--- src/rtl/adc_deser_pkg.sv ---
// adc_deser_pkg
// Shared types and helpers for the multi-lane ADC deserializer.
//   deser_state_t : frame aligner FSM state (SEARCH / LOCKED)
//   fco_pattern() : expected FCO word, upper half ones, lower half zeros
//   cnt_width()   : bits needed to hold a count up to and including max_val
// Optional feature macro used by the top: ADC_DESER_PATTERN_CHK_EN.

package adc_deser_pkg;

  localparam int DESER_MIN_WIDTH = 8;
  localparam int DESER_MAX_WIDTH = 16;

  typedef enum logic {
    ST_SEARCH = 1'b0,
    ST_LOCKED = 1'b1
  } deser_state_t;

  // Returned at the maximum width; callers take the low 'width' bits.
  function automatic logic [DESER_MAX_WIDTH-1:0] fco_pattern(input int width);
    logic [DESER_MAX_WIDTH-1:0] p;
    p = '0;
    for (int i = 0; i < DESER_MAX_WIDTH; i++) begin
      if ((i >= width / 2) && (i < width)) p[i] = 1'b1;
    end
    return p;
  endfunction

  function automatic int cnt_width(input int max_val);
    return (max_val < 2) ? 1 : $clog2(max_val + 1);
  endfunction

endpackage

--- src/rtl/adc_frame_aligner.sv ---
// adc_frame_aligner
// Finds the word boundary from the FCO lane and tracks lock.
// Owns the FCO history, the parallel offset search, the free-running
// phase counter, the SEARCH/LOCKED FSM, good/bad counters, slip and locked.
//
//   state     | meaning
//   ----------+-----------------------------------------------------------
//   ST_SEARCH | scanning all offsets each tick, counting repeat matches
//   ST_LOCKED | offset fixed at slip, words emitted each tick, FCO checked
//
// Ports:
//   clk, rstn    bit clock (DCO domain), async active-low reset
//   i_fco_q[1:0] FCO DDR pair, [1] earlier bit
//   i_realign    pulse forcing a re-search
//   o_emit       comb: register lane windows into the output this cycle
//   o_slip       selected bit offset
//   o_locked     alignment locked

module adc_frame_aligner
  import adc_deser_pkg::*;
#(
  parameter int DATA_WIDTH   = 12,
  parameter bit FCO_INVERTED = 1'b0,
  parameter int LOCK_COUNT   = 4,
  parameter int UNLOCK_COUNT = 2
) (
  input  logic                          clk,
  input  logic                          rstn,
  input  logic [1:0]                    i_fco_q,
  input  logic                          i_realign,
  output logic                          o_emit,
  output logic [$clog2(DATA_WIDTH)-1:0] o_slip,
  output logic                          o_locked
);

  localparam int W      = DATA_WIDTH;
  localparam int HALF   = W / 2;
  // Only the newest 2W-1 bits can ever fall inside a window (offset W-1
  // reaches bit 2W-2), so the register keeps 2W-3 bits and the incoming
  // pair completes the view.
  localparam int HW     = 2 * W - 1;
  localparam int SLIP_W = $clog2(W);
  localparam int PH_W   = cnt_width(HALF - 1);
  localparam int GC_W   = cnt_width(LOCK_COUNT);
  localparam int BC_W   = cnt_width(UNLOCK_COUNT);

  localparam logic [DESER_MAX_WIDTH-1:0] FCO_PAT_FULL = fco_pattern(W);
  localparam logic [W-1:0]               FCO_PAT      = FCO_PAT_FULL[W-1:0];

  deser_state_t      r_state;
  logic [PH_W-1:0]   r_phase;
  logic [HW-3:0]     r_fhist;
  logic [HW-1:0]     w_fhist_next;
  logic [SLIP_W-1:0] r_slip;
  logic [SLIP_W-1:0] r_cand;
  logic [SLIP_W-1:0] w_m;
  logic [GC_W-1:0]   r_good;
  logic [GC_W-1:0]   w_good_next;
  logic [BC_W-1:0]   r_bad;
  logic [BC_W-1:0]   w_bad_next;
  logic              r_locked;
  logic              w_tick;
  logic              w_match;
  logic              w_slip_ok;
  logic              w_unlock;

  // Windows are taken from the history including this cycle's pair, so a
  // word whose last pair arrives on the tick is available right after it.
  assign w_fhist_next = {r_fhist, i_fco_q ^ {2{FCO_INVERTED}}};
  assign w_tick       = (r_phase == PH_W'(HALF - 1));
  assign w_slip_ok    = (w_fhist_next[r_slip +: W] == FCO_PAT);

  // Descending scan so the lowest matching offset wins.
  always_comb begin
    w_match = 1'b0;
    w_m     = '0;
    for (int k = W - 1; k >= 0; k--) begin
      if (w_fhist_next[k +: W] == FCO_PAT) begin
        w_match = 1'b1;
        w_m     = SLIP_W'(k);
      end
    end
  end

  always_comb begin
    if (!w_match)
      w_good_next = '0;
    else if (w_m == r_cand)
      w_good_next = (r_good == GC_W'(LOCK_COUNT)) ? r_good : r_good + 1'b1;
    else
      w_good_next = GC_W'(1);
  end

  assign w_bad_next = (r_bad == BC_W'(UNLOCK_COUNT)) ? r_bad : r_bad + 1'b1;

  assign w_unlock = (r_state == ST_LOCKED) && w_tick && !w_slip_ok &&
                    (w_bad_next == BC_W'(UNLOCK_COUNT));

  // The frame that causes unlock is dropped; realign wins over a tick.
  assign o_emit = (r_state == ST_LOCKED) && w_tick && !i_realign && !w_unlock;

  always_ff @(posedge clk or negedge rstn) begin
    if (!rstn) begin
      r_state  <= ST_SEARCH;
      r_phase  <= '0;
      r_fhist  <= '0;
      r_slip   <= '0;
      r_cand   <= '0;
      r_good   <= '0;
      r_bad    <= '0;
      r_locked <= 1'b0;
    end else begin
      r_phase <= w_tick ? '0 : r_phase + 1'b1;
      r_fhist <= w_fhist_next[HW-3:0];
      if (i_realign) begin
        r_state  <= ST_SEARCH;
        r_locked <= 1'b0;
        r_good   <= '0;
        r_bad    <= '0;
        r_cand   <= '0;
      end else if (w_tick) begin
        case (r_state)
          ST_SEARCH: begin
            r_good <= w_good_next;
            if (w_match) r_cand <= w_m;
            if (w_good_next == GC_W'(LOCK_COUNT)) begin
              r_state  <= ST_LOCKED;
              r_locked <= 1'b1;
              r_slip   <= w_m;
              r_bad    <= '0;
            end
          end
          ST_LOCKED: begin
            if (w_slip_ok) begin
              r_bad <= '0;
            end else if (w_unlock) begin
              r_state  <= ST_SEARCH;
              r_locked <= 1'b0;
              r_good   <= '0;
              r_bad    <= '0;
            end else begin
              r_bad <= w_bad_next;
            end
          end
          default: r_state <= ST_SEARCH;
        endcase
      end
    end
  end

  assign o_slip   = r_slip;
  assign o_locked = r_locked;

endmodule

--- src/rtl/adc_multi_deser.sv ---
// adc_multi_deser
// Frame-aligned deserializer for NUM_CH serial-LVDS ADC lanes plus FCO.
// Lane histories, polarity inversion, window mux and the output word
// register live here; boundary search and lock live in adc_frame_aligner.
// Optional macro ADC_DESER_PATTERN_CHK_EN builds a sticky per-lane compare
// of every output word against CHK_PATTERN; otherwise pattern_err is 0.
//
// Ports:
//   clk          bit clock (DCO domain), rising edge
//   rstn         async active-low reset
//   din_q        DDR pairs, lane c at [2c+1] (earlier) / [2c] (later)
//   fco_q        FCO DDR pair, [1] earlier
//   realign      pulse forcing a re-search (also clears pattern_err)
//   des_data     aligned words, lane c at [c*DATA_WIDTH +: DATA_WIDTH]
//   des_valid    one-cycle strobe when des_data updates
//   locked       alignment locked
//   slip         selected bit offset
//   pattern_err  sticky per-lane test-pattern error

module adc_multi_deser
  import adc_deser_pkg::*;
#(
  parameter int                NUM_CH       = 4,
  parameter int                DATA_WIDTH   = 12,
  parameter logic [NUM_CH-1:0] DIN_INV_MASK = '0,
  parameter bit                FCO_INVERTED = 1'b0,
  parameter int                LOCK_COUNT   = 4,
  parameter int                UNLOCK_COUNT = 2
`ifdef ADC_DESER_PATTERN_CHK_EN
  , parameter logic [DATA_WIDTH-1:0] CHK_PATTERN = DATA_WIDTH'(12'hA5C)
`endif
) (
  input  logic                         clk,
  input  logic                         rstn,
  input  logic [2*NUM_CH-1:0]          din_q,
  input  logic [1:0]                   fco_q,
  input  logic                         realign,
  output logic [NUM_CH*DATA_WIDTH-1:0] des_data,
  output logic                         des_valid,
  output logic                         locked,
  output logic [$clog2(DATA_WIDTH)-1:0] slip,
  output logic [NUM_CH-1:0]            pattern_err
);

  localparam int W  = DATA_WIDTH;
  localparam int HW = 2 * W - 1;

  logic                    w_emit;
  logic [$clog2(W)-1:0]    w_slip;
  logic                    w_locked;
  logic [NUM_CH*W-1:0]     w_win_all;
  logic [NUM_CH*W-1:0]     r_des_data;
  logic                    r_des_valid;

  adc_frame_aligner #(
    .DATA_WIDTH   (DATA_WIDTH),
    .FCO_INVERTED (FCO_INVERTED),
    .LOCK_COUNT   (LOCK_COUNT),
    .UNLOCK_COUNT (UNLOCK_COUNT)
  ) u_aligner (
    .clk       (clk),
    .rstn      (rstn),
    .i_fco_q   (fco_q),
    .i_realign (realign),
    .o_emit    (w_emit),
    .o_slip    (w_slip),
    .o_locked  (w_locked)
  );

  for (genvar c = 0; c < NUM_CH; c++) begin : g_lane
    logic [HW-3:0] r_hist;
    logic [HW-1:0] w_hist_next;

    assign w_hist_next = {r_hist, din_q[2*c+1 -: 2] ^ {2{DIN_INV_MASK[c]}}};
    assign w_win_all[c*W +: W] = w_hist_next[w_slip +: W];

    always_ff @(posedge clk or negedge rstn) begin
      if (!rstn) r_hist <= '0;
      else       r_hist <= w_hist_next[HW-3:0];
    end
  end

  always_ff @(posedge clk or negedge rstn) begin
    if (!rstn) begin
      r_des_data  <= '0;
      r_des_valid <= 1'b0;
    end else begin
      r_des_valid <= w_emit;
      if (w_emit) r_des_data <= w_win_all;
    end
  end

`ifdef ADC_DESER_PATTERN_CHK_EN
  logic [NUM_CH-1:0] r_pat_err;

  always_ff @(posedge clk or negedge rstn) begin
    if (!rstn) begin
      r_pat_err <= '0;
    end else if (realign) begin
      r_pat_err <= '0;
    end else if (w_emit) begin
      for (int c = 0; c < NUM_CH; c++) begin
        if (w_win_all[c*W +: W] != CHK_PATTERN) r_pat_err[c] <= 1'b1;
      end
    end
  end

  assign pattern_err = r_pat_err;
`else
  assign pattern_err = '0;
`endif

  assign des_data  = r_des_data;
  assign des_valid = r_des_valid;
  assign locked    = w_locked;
  assign slip      = w_slip;

endmodule

--- config.mk ---
export PLATFORM = asap7
export DESIGN_NAME = adc_multi_deser
export DESIGN_NICKNAME = d
export VERILOG_FILES = /design/src/rtl/adc_deser_pkg.sv /design/src/rtl/adc_frame_aligner.sv /design/src/rtl/adc_multi_deser.sv
export SDC_FILE = /design/constraint.sdc
export NUM_CORES = 1
export LEC_CHECK = 0
export BUFFER_PORTS_ARGS = -buffer_cell BUFx4_ASAP7_75t_R
export CAP_MARGIN = 20
export CORE_MARGIN = 1
export CORE_UTILIZATION = 50
export CORNER = TC
export CTS_BUF_LIST = BUFx2_ASAP7_75t_R BUFx4_ASAP7_75t_R BUFx8_ASAP7_75t_R
export CTS_CLUSTER_SIZE = 24
export DETAILED_ROUTE_END_ITERATION = 8
export PLACE_DENSITY = 0.7
export SLEW_MARGIN = 10
export SYNTH_ARGS = -nofsm -noshare
export SYNTH_HDL_FRONTEND = slang
export SYNTH_HIERARCHICAL = 1
export SYNTH_MINIMUM_KEEP_SIZE = 0
export SYNTH_SLANG_ARGS = --single-unit
export TNS_END_PERCENT = 30
--- constraint.sdc ---
# times in ps, capacitances in fF
create_clock -name clk -period 700 [get_ports clk]
set_input_delay 140 -clock clk [delete_from_list [all_inputs] [get_ports clk]]
set_output_delay 140 -clock clk [all_outputs]
set_load 1 [all_outputs]
==> metrics.cfg, run 1 <==
[run_status]
outcome = finished clean

[synthesis]
synthArstFlopShare_pct = 100.0
synth_cell_type_count = 40
synth_area_leaders = DFFASRHQNx1, OA211x2, OA21x2, NAND2x1, AO21x1
synth_common_cells = DFFASRHQNx1, INVx1, OA21x2, NAND2x1, OA211x2
netlist_instances = 1151
avgSynthCellArea_sq_um = 0.1379
yosysWarnings = 33
synth_area_sq_um = 158.8
yosys.area.top_type_share_pct = 41.07
synth_area_leader_cell = DFFASRHQNx1
seq_area_frac_synth_pct = 41.07
synthFlopType = DFFASRHQNx1
ys_seq_elements = 172

[finish]
diodes = 0
fin_area_sq_um = 175.7
fin_util_pct = 56.34
layout-drive-gt1-share_pct = 32.37
nets = 1353
areaGrowthSynthToFinish_pct = 10.64

[timing]
grt_setup_unrepaired = no
period_share_pct = 92.19
fin_setup_tns_ps = 0
period_minus_slack_ps = 645.3
holdWs_ps = 48.70
slew_headroom_pct = 0.03659
fin_skew_ps = 6.565
max_freq_ghz = 1.550
setup_viol = 0
tightest_slew_ps = 319.9
drv_slew = 0
hold_violations = 0

[power_and_ir_drop]
switching_share_pct = 31.09
pwr-share-comb_pct = 24.2
p_sw_uw = 208.0
leakage_nw = 125.0
p_int_uw = 461.0
seqPwrFrac_pct = 43.7
ir_drop_mv = 1.423
finalPower_uw = 669.1
power_density_nw_per_um2 = 3809
p_clk_share_pct = 32.1

[worst_setup_path]
end_kind = flop
reg2reg_from = u_aligner/o_slip[0]
crit_path_max_incr_delay_ps = 115
cp.required_ps = 774
crit_arrival_ps = 720
r2r_end = des_data[3]
timing.critical_path.buf_inv = 2
r2r_cells = 14
cp_slowest_cell = DFFASRHQNx1
startpoint_type = flop
path_max_fanout = 28
crit_type = flop to flop
crit_family = simple AND/OR/NAND/NOR gates
r2r_slack_ps = 55
cp_cell_sequence = BUFx3 -> NAND2x1 -> OA211x2 -> OA211x2 -> AND5x1 -> OAI21x1 -> OA31x2 -> OR2x2 -> NAND2x1 -> AND4x1 -> BUFx3 -> NAND2x1 -> AO211x2 -> OA211x2

[worst_hold_path]
hold_path_depth = 1
holdCritPathClass = flop to flop
hold_end = g_lane[1].r_hist[17]
hp-start = g_lane[1].r_hist[15]

[clocking]
cts_sinks = 172
cts_root_buffer = BUFx4
ctsResizeCount = 0
htree_levels = 4
cts_setup_buffers = 0
clockBufferDepth = 2
tritoncts = built
ctsHoldBuffers = 0
clk_latency_ps = 83
cts.reportedPaths.clkPinSlew_ps = 21
numCtsBuffers = 17

[placed_design]
io_buffer_count = 66
post-dp-hpwl_microns = 2432
placed_area_sq_um = 169.9
gp_congestion = 0.5805

[route]
viasPerCell = 7.955
dr.pass1.iters = 4
first_iter_violations = 402
drc = 0
drt-wirelength-per-cell_microns = 2.305
wirelength_microns = 3418
via_count = 11800
drtAntennaViolNets = 0

[die]
fp.coreArea_sq_um = 311.8
die_area_sq_um = 392.8
die-height_microns = 19.82
start_util_pct = 50.92
die_w_microns = 19.82
rows = 65
num_io_pins = 71

[grt]
overflow = 0
first_global_vias = 10010
grt_pass1_wl_microns = 5302
grt_use_total_pct = 10.56
grt_max_degree = 170

[flow_run]
max-cap-violations = 0

-- power by group through the flow --
stage | registers, mW | clock network, mW | logic [mW]
after floorplan | 0.295 | 0 | 0.102
after global placement | 0.299 | 0 | 0.160
after detailed placement | 0.299 | 0 | 0.161
after CTS | 0.293 | 0.217 | 0.161
after global routing | 0.294 | 0.225 | 0.171
final | 0.292 | 0.215 | 0.162
-- worst max path at each step --
stage | startpoint | endpoint | slack [ps] | cells past startpoint
global route | u_aligner/o_slip[0] | des_data[3] | 40 | 14
CTS | u_aligner/o_slip[0] | des_data[3] | 66 | 14
floorplan | u_aligner/o_slip[0] | des_data[43] | 182 | 17
detailed placement | u_aligner/o_slip[0] | des_data[3] | 70 | 14
finish | u_aligner/o_slip[0] | des_data[3] | 55 | 14
global placement | u_aligner/o_slip[0] | des_data[3] | 78 | 14
-- sequential cells by signal, summed over array words and instances, names as in the netlist --
signal	flops
u_aligner/r_good	3
u_aligner/r_fhist	21
g_lane.r_hist	84
u_aligner/o_slip	4
des_data	48
u_aligner/r_bad	2
u_aligner/r_cand	4
u_aligner/r_phase	3
u_aligner/r_state	1
des_valid	1
u_aligner/o_locked	1
-- routing by layer --
layer / wire length (microns) / track usage, % / up-vias
M7: 0 / 0 / -
M6: 0 / 0 / 0
M5: 45 / 1.783 / 0
M4: 419 / 2.270 / 51
M3: 1598 / 19.57 / 824
M2: 1355 / 28.33 / 6633
M1: - / - / 4289
-- stage by stage --
stage,setup slack (ps),instances
2_1_floorplan,181.9,1324
3_3_place_gp,78.04,1449
3_5_place_dp,70.19,1449
4_1_cts,65.88,1481
5_1_grt,39.60,1483
6_report,54.67,1483
-- cells by family (layout without fill, tap and decap cells) --
| logic type | Yosys count | count (layout) | synth area share, % |
|---|---|---|---|
| flops | 172 | 172 | 41.07 |
| compound gates | 467 | 467 | 34.23 |
| xor+xnor | 5 | 5 | 0.5051 |
| other cells | 3 | 176 | 0.08265 |
| buf+inv | 264 | 293 | 10.30 |
| simple gates | 240 | 240 | 13.81 |
-- layout make-up --
class,instances,area (sq um)
Fill cell,1709,136.1
Inverter,178,7.932
Timing Repair Buffer,83,9.113
Multi-Input combinational cell,712,77.07
Clock buffer,18,3.076
Clock inverter,14,1.779
Sequential cell,172,65.20
Tie cell,176,7.698
Tap cell,130,3.791
-- placed cells by master (no fill, tap or decap), drive strengths merged, types with 3 or more instances in the layout --
cell type	count
BUF	101
AO21	87
AOI21	9
OAI21	11
OR3	26
NAND2	118
XOR2	3
AO221	24
OA222	16
AO211	7
AND5	6
TIEHI	172
AND4	15
OR4	7
NOR2	10
OA21	121
TIELO	4
OR2	13
AO32	3
AO22	50
AND3	16
DFFASRHQN	172
OR5	5
AND2	20
OA22	16
INV	190
OA211	115
(Power assumes the default switching activity.)
==> inputs of run 2 (changes only) <==
--- a/config.mk
+++ b/config.mk
@@ -8,12 +8,14 @@
 export BUFFER_PORTS_ARGS = -buffer_cell BUFx4_ASAP7_75t_R
 export CAP_MARGIN = 20
 export CORE_MARGIN = 1
-export CORE_UTILIZATION = 50
+export CORE_UTILIZATION = 55
 export CORNER = TC
 export CTS_BUF_LIST = BUFx2_ASAP7_75t_R BUFx4_ASAP7_75t_R BUFx8_ASAP7_75t_R
 export CTS_CLUSTER_SIZE = 24
 export DETAILED_ROUTE_END_ITERATION = 8
-export PLACE_DENSITY = 0.7
+export MAX_ROUTING_LAYER = M5
+export PLACE_DENSITY = 0.75
+export RECOVER_POWER = 100
 export SLEW_MARGIN = 10
 export SYNTH_ARGS = -nofsm -noshare
 export SYNTH_HDL_FRONTEND = slang
==> metrics.cfg, run 2 (synthesis gave the netlist of run 1 again) <==
[clocking]
ctsResizeCount = 0
tritoncts = built
numCtsBuffers = 17
clockBufferDepth = 2
cts_root_buffer = BUFx4
clk_latency_ps = 83
ctsHoldBuffers = 0
htree_levels = 4
cts_setup_buffers = 0
cts.reportedPaths.clkPinSlew_ps = 23
cts_sinks = 172

[finish]
fin_util_pct = 61.36
layout-drive-gt1-share_pct = 31.92
final_cell_count_no_fill = 1471
n_fill_cell = 1537
layout_common_cells = INVx1, DFFASRHQNx1, TIEHIx1, OA21x2, NAND2x1
largest_reg_flops = 84
diodes = 0
regMostFlops = g_lane.r_hist
fin_area_sq_um = 174.2
nets = 1347
areaGrowthSynthToFinish_pct = 9.707
final_common_cell = INVx1

[placed_design]
placed_area_sq_um = 169.4
placed_cells = 1438
post-dp-hpwl_microns = 2380
dp_slack_ps = 62.71
io_buffer_count = 66
gp_congestion = 0.6451

[grt]
overflow = 0
grt_pass1_wl_microns = 5276
grt_use_total_pct = 14.76
first_global_vias = 9945
grt_max_degree = 182

[timing]
grt_setup_unrepaired = no
hold_violations = 0
drv_slew = 175
slew_headroom_pct = -60.82
setup_ws_ps = 51.75
max_freq_ghz = 1.543
fin_setup_tns_ps = 0
holdWs_ps = 47.17
tightest_slew_ps = 514.6
period_minus_slack_ps = 648.3
period_share_pct = 92.61
setup_viol = 0
fin_skew_ps = 7.167

[die]
fp.coreArea_sq_um = 283.8
die_w_microns = 18.99
start_util_pct = 55.93
die-height_microns = 18.99
die_area_sq_um = 360.6
num_io_pins = 71
rows = 62

[route]
wirelength_microns = 3383
first_iter_violations = 403
m2Wirelength_microns = 1295
drt-wirelength-per-cell_microns = 2.300
wl_m3_microns = 1556
dr.pass1.iters = 4
drc = 0
route.m4.wl_microns = 478
viasPerCell = 8.000
via_count = 11770
drtAntennaViolNets = 0

[run_status]
failed_checks = capacitance limit, slew limit
outcome = complete, but fails checks

[power_and_ir_drop]
finalPower_uw = 662.9
leakage_nw = 123.5
ir_drop_mv = 1.602
power_density_nw_per_um2 = 3806

[worst_setup_path]
end_kind = flop
startpoint_type = flop
cp.required_ps = 773
cp_slowest_cell = NAND2x1
crit_path_max_incr_delay_ps = 100
crit_type = flop to flop
crit_arrival_ps = 721
path_max_fanout = 45
cp_cell_sequence = BUFx3 -> INVx1 -> OA211x2 -> AO21x1 -> OR5x1 -> OA31x2 -> OR2x2 -> NAND2x1 -> AND4x1 -> BUFx6f -> NAND2x1 -> OR3x1 -> OA211x2
crit_family = simple AND/OR/NAND/NOR gates
timing.critical_path.buf_inv = 3

[worst_hold_path]
holdCritPathClass = flop to flop

[flow_run]
max-cap-violations = 1

## run 2: path summary, 6_finish.rpt
| check | from | end | slack (ps) | cells past startpoint |
|---|---|---|---|---|
| setup / recovery | u_aligner/o_slip[1] | des_data[27] | 52 | 13 |
| hold / removal | g_lane[2].r_hist[0] | g_lane[2].r_hist[2] | 47 | 1 |
| setup reg to reg | u_aligner/o_slip[1] | des_data[27] | 52 | 13 |
| hold reg to reg | g_lane[2].r_hist[0] | g_lane[2].r_hist[2] | 47 | 1 |
| max in group asynchronous | rstn | g_lane[0].r_hist[15] | 277 | 2 |
| min in group asynchronous | rstn | g_lane[2].r_hist[1] | 141 | 1 |
## run 2: layout make-up
| type | instances | area [sq um] | share of cell area (%) |
|---|---|---|---|
| Tap cell | 124 | 3.616 | 2.076 |
| Clock inverter | 12 | 1.298 | 0.7450 |
| Timing Repair Buffer | 77 | 8.165 | 4.688 |
| Sequential cell | 172 | 65.20 | 37.44 |
| Inverter | 178 | 7.902 | 4.537 |
| Clock buffer | 20 | 3.222 | 1.850 |
| Multi-Input combinational cell | 712 | 77.07 | 44.25 |
| Tie cell | 176 | 7.698 | 4.420 |
## run 2: routing by layer
metal / GRT usage (%) / part of all wire (%)
M3: 20.37 / 46
M4: 3.063 / 14
M7: - / 0
M6: - / 0
M5: 2.097 / 1.5
M2: 30.47 / 38
## run 2: worst register-to-register path: cells and delay by family (launching register included)
| family | cells | stage delay, ps |
|---|---|---|
| flip-flops | 1 | 57 |
| buffers and inverters | 3 | 135 |
| AO/OA/AOI/OAI | 4 | 160 |
| AND/OR/NAND/NOR | 6 | 289 |
## run 2: power by group
part	total (mW)	switching [mW]	internal, mW
clock	0.209	0.114	0.0957
sequential	0.294	0.0188	0.275
combinational	0.160	0.0701	0.0898
total	0.663	0.203	0.460
==> inputs of run 3 (changes only) <==
--- a/config.mk
+++ b/config.mk
@@ -15,7 +15,6 @@
 export DETAILED_ROUTE_END_ITERATION = 8
 export MAX_ROUTING_LAYER = M5
 export PLACE_DENSITY = 0.75
-export RECOVER_POWER = 100
 export SLEW_MARGIN = 10
 export SYNTH_ARGS = -nofsm -noshare
 export SYNTH_HDL_FRONTEND = slang
==> metrics.cfg, run 3 (synthesis gave the netlist of run 1 again) <==
[run_status]
outcome = finished clean

[die]
start_util_pct = 55.93
die_w_microns = 18.99
die-height_microns = 18.99
num_io_pins = 71
fp.coreArea_sq_um = 283.8
die_area_sq_um = 360.6
rows = 62

[worst_setup_path]
crit_arrival_ps = 719
r2r_cells = 14
cp.required_ps = 773
reg2reg_from = u_aligner/o_slip[0]
crit_type = flop to flop
critPathLaunch = u_aligner/o_slip[0]
crit_end = des_data[27]
path_max_fanout = 55
r2r_slack_ps = 54
startpoint_type = flop
end_kind = flop
r2r_end = des_data[27]

[timing]
fin_setup_tns_ps = 0
period_share_pct = 92.31
max_freq_ghz = 1.548
tightest_slew_ps = 290.5
hold_violations = 0
drv_slew = 0
grt_setup_unrepaired = no
fin_skew_ps = 7.156
slew_headroom_pct = 9.214
period_minus_slack_ps = 646.2
setup_viol = 0

[clocking]
numCtsBuffers = 17
tritoncts = built
clk_latency_ps = 83
cts.reportedPaths.clkPinSlew_ps = 23
ctsHoldBuffers = 0
cts_sinks = 172
htree_levels = 4
ctsResizeCount = 0
cts_root_buffer = BUFx4
cts_setup_buffers = 0
clockBufferDepth = 2

[power_and_ir_drop]
leakage_nw = 123.9
ir_drop_mv = 1.602
power_density_nw_per_um2 = 3801

[placed_design]
gp_congestion = 0.6451
io_buffer_count = 66
post-dp-hpwl_microns = 2380
placed_area_sq_um = 169.4

[finish]
nets = 1347
layout_common_cells = INVx1, DFFASRHQNx1, TIEHIx1, OA21x2, NAND2x1
regMostFlops = g_lane.r_hist
diodes = 0
multi_input_area_sq_um = 77.07
layout-drive-gt1-share_pct = 32.07
fin_area_sq_um = 174.3
areaGrowthSynthToFinish_pct = 9.808
regArea_sq_um = 65.20
n_fill_cell = 1533
largest_reg_flops = 84

[grt]
grt_pass1_wl_microns = 5276
grt_use_total_pct = 14.76
overflow = 0
first_global_vias = 9945
grt_max_degree = 182

[worst_hold_path]
hp-start = g_lane[2].r_hist[0]
holdCritPathClass = flop to flop

[route]
first_iter_violations = 403
drt-wirelength-per-cell_microns = 2.299
via_count = 11770
viasPerCell = 8.000
wirelength_microns = 3382
drc = 0
dr.pass1.iters = 4
drtAntennaViolNets = 0

[flow_run]
max-cap-violations = 0

-- run 3: cell count changes in the layout (fill, tap and decap cells not counted) --
cell and delta:
BUFx2 -3, BUFx3 +1, BUFx5 +1, BUFx6f +1, INVx1 -2, INVx2 +2
-- run 3: worst min path at each step --
stage	endpoint	slack, ps	depth (start not counted)
after detailed placement	g_lane[0].r_hist[2]	53	1
final	g_lane[2].r_hist[2]	47	1
after global placement	u_aligner/r_phase[0]	51	0
after global routing	g_lane[2].r_hist[2]	49	1
after CTS	g_lane[1].r_hist[12]	48	1
after floorplan	u_aligner/r_phase[0]	50	0
-- run 3: through the flow --
step / utilization (%) / cells / hold slack, ps / total power, mW / setup WS, ps
after floorplan: - / 1324 / 49.76 / 0.3971 / 181.9
after global placement: 59.67 / 1438 / 51.40 / 0.4577 / 62.56
after detailed placement: 59.67 / 1438 / 53.13 / 0.4595 / 62.71
after CTS: 61.26 / 1470 / 48.49 / 0.6648 / 52.59
after global routing: 61.42 / 1471 / 49.45 / 0.6823 / 27.46
final: 61.42 / 1471 / 47.17 / 0.6627 / 53.82
-- run 3: critical path, cell delays in order (launching register included) --
cell and delay, ps:
DFFASRHQNx1 56, BUFx3 55, INVx6 53, AO31x2 40
OA211x2 27, AND5x1 43, OAI21x1 10, OA31x2 28
OR2x2 25, NAND2x1 10, AND4x1 37, BUFx6f 40
NAND2x1 100, OR3x1 56, OA211x2 38
-- run 3: final cells by class --
class | count | share of cell area (%)
inverter | 178 | 4.550
clock inverter | 12 | 0.7443
timing repair buffer | 77 | 4.759
tie | 176 | 4.416
multi-input combinational | 712 | 44.21
sequential | 172 | 37.40
clock buffer | 20 | 1.848
tap | 124 | 2.074
-- run 3: per-layer routing --
layer,routed length [microns],track usage (%),up-vias
M2,1295,30.47,6569
M4,478,3.063,54
M7,0,-,-
M5,52,2.097,0
M3,1556,20.37,868
M6,0,-,0
M1,-,-,4277
-- run 3: power breakdown --
group          total, mW  internal, mW  switching (mW)  leakage (nW)
clock network      0.209        0.0957           0.114          5.61
registers          0.293         0.274          0.0188          30.7
logic              0.160        0.0900          0.0702          87.6
total              0.663         0.460           0.203           124
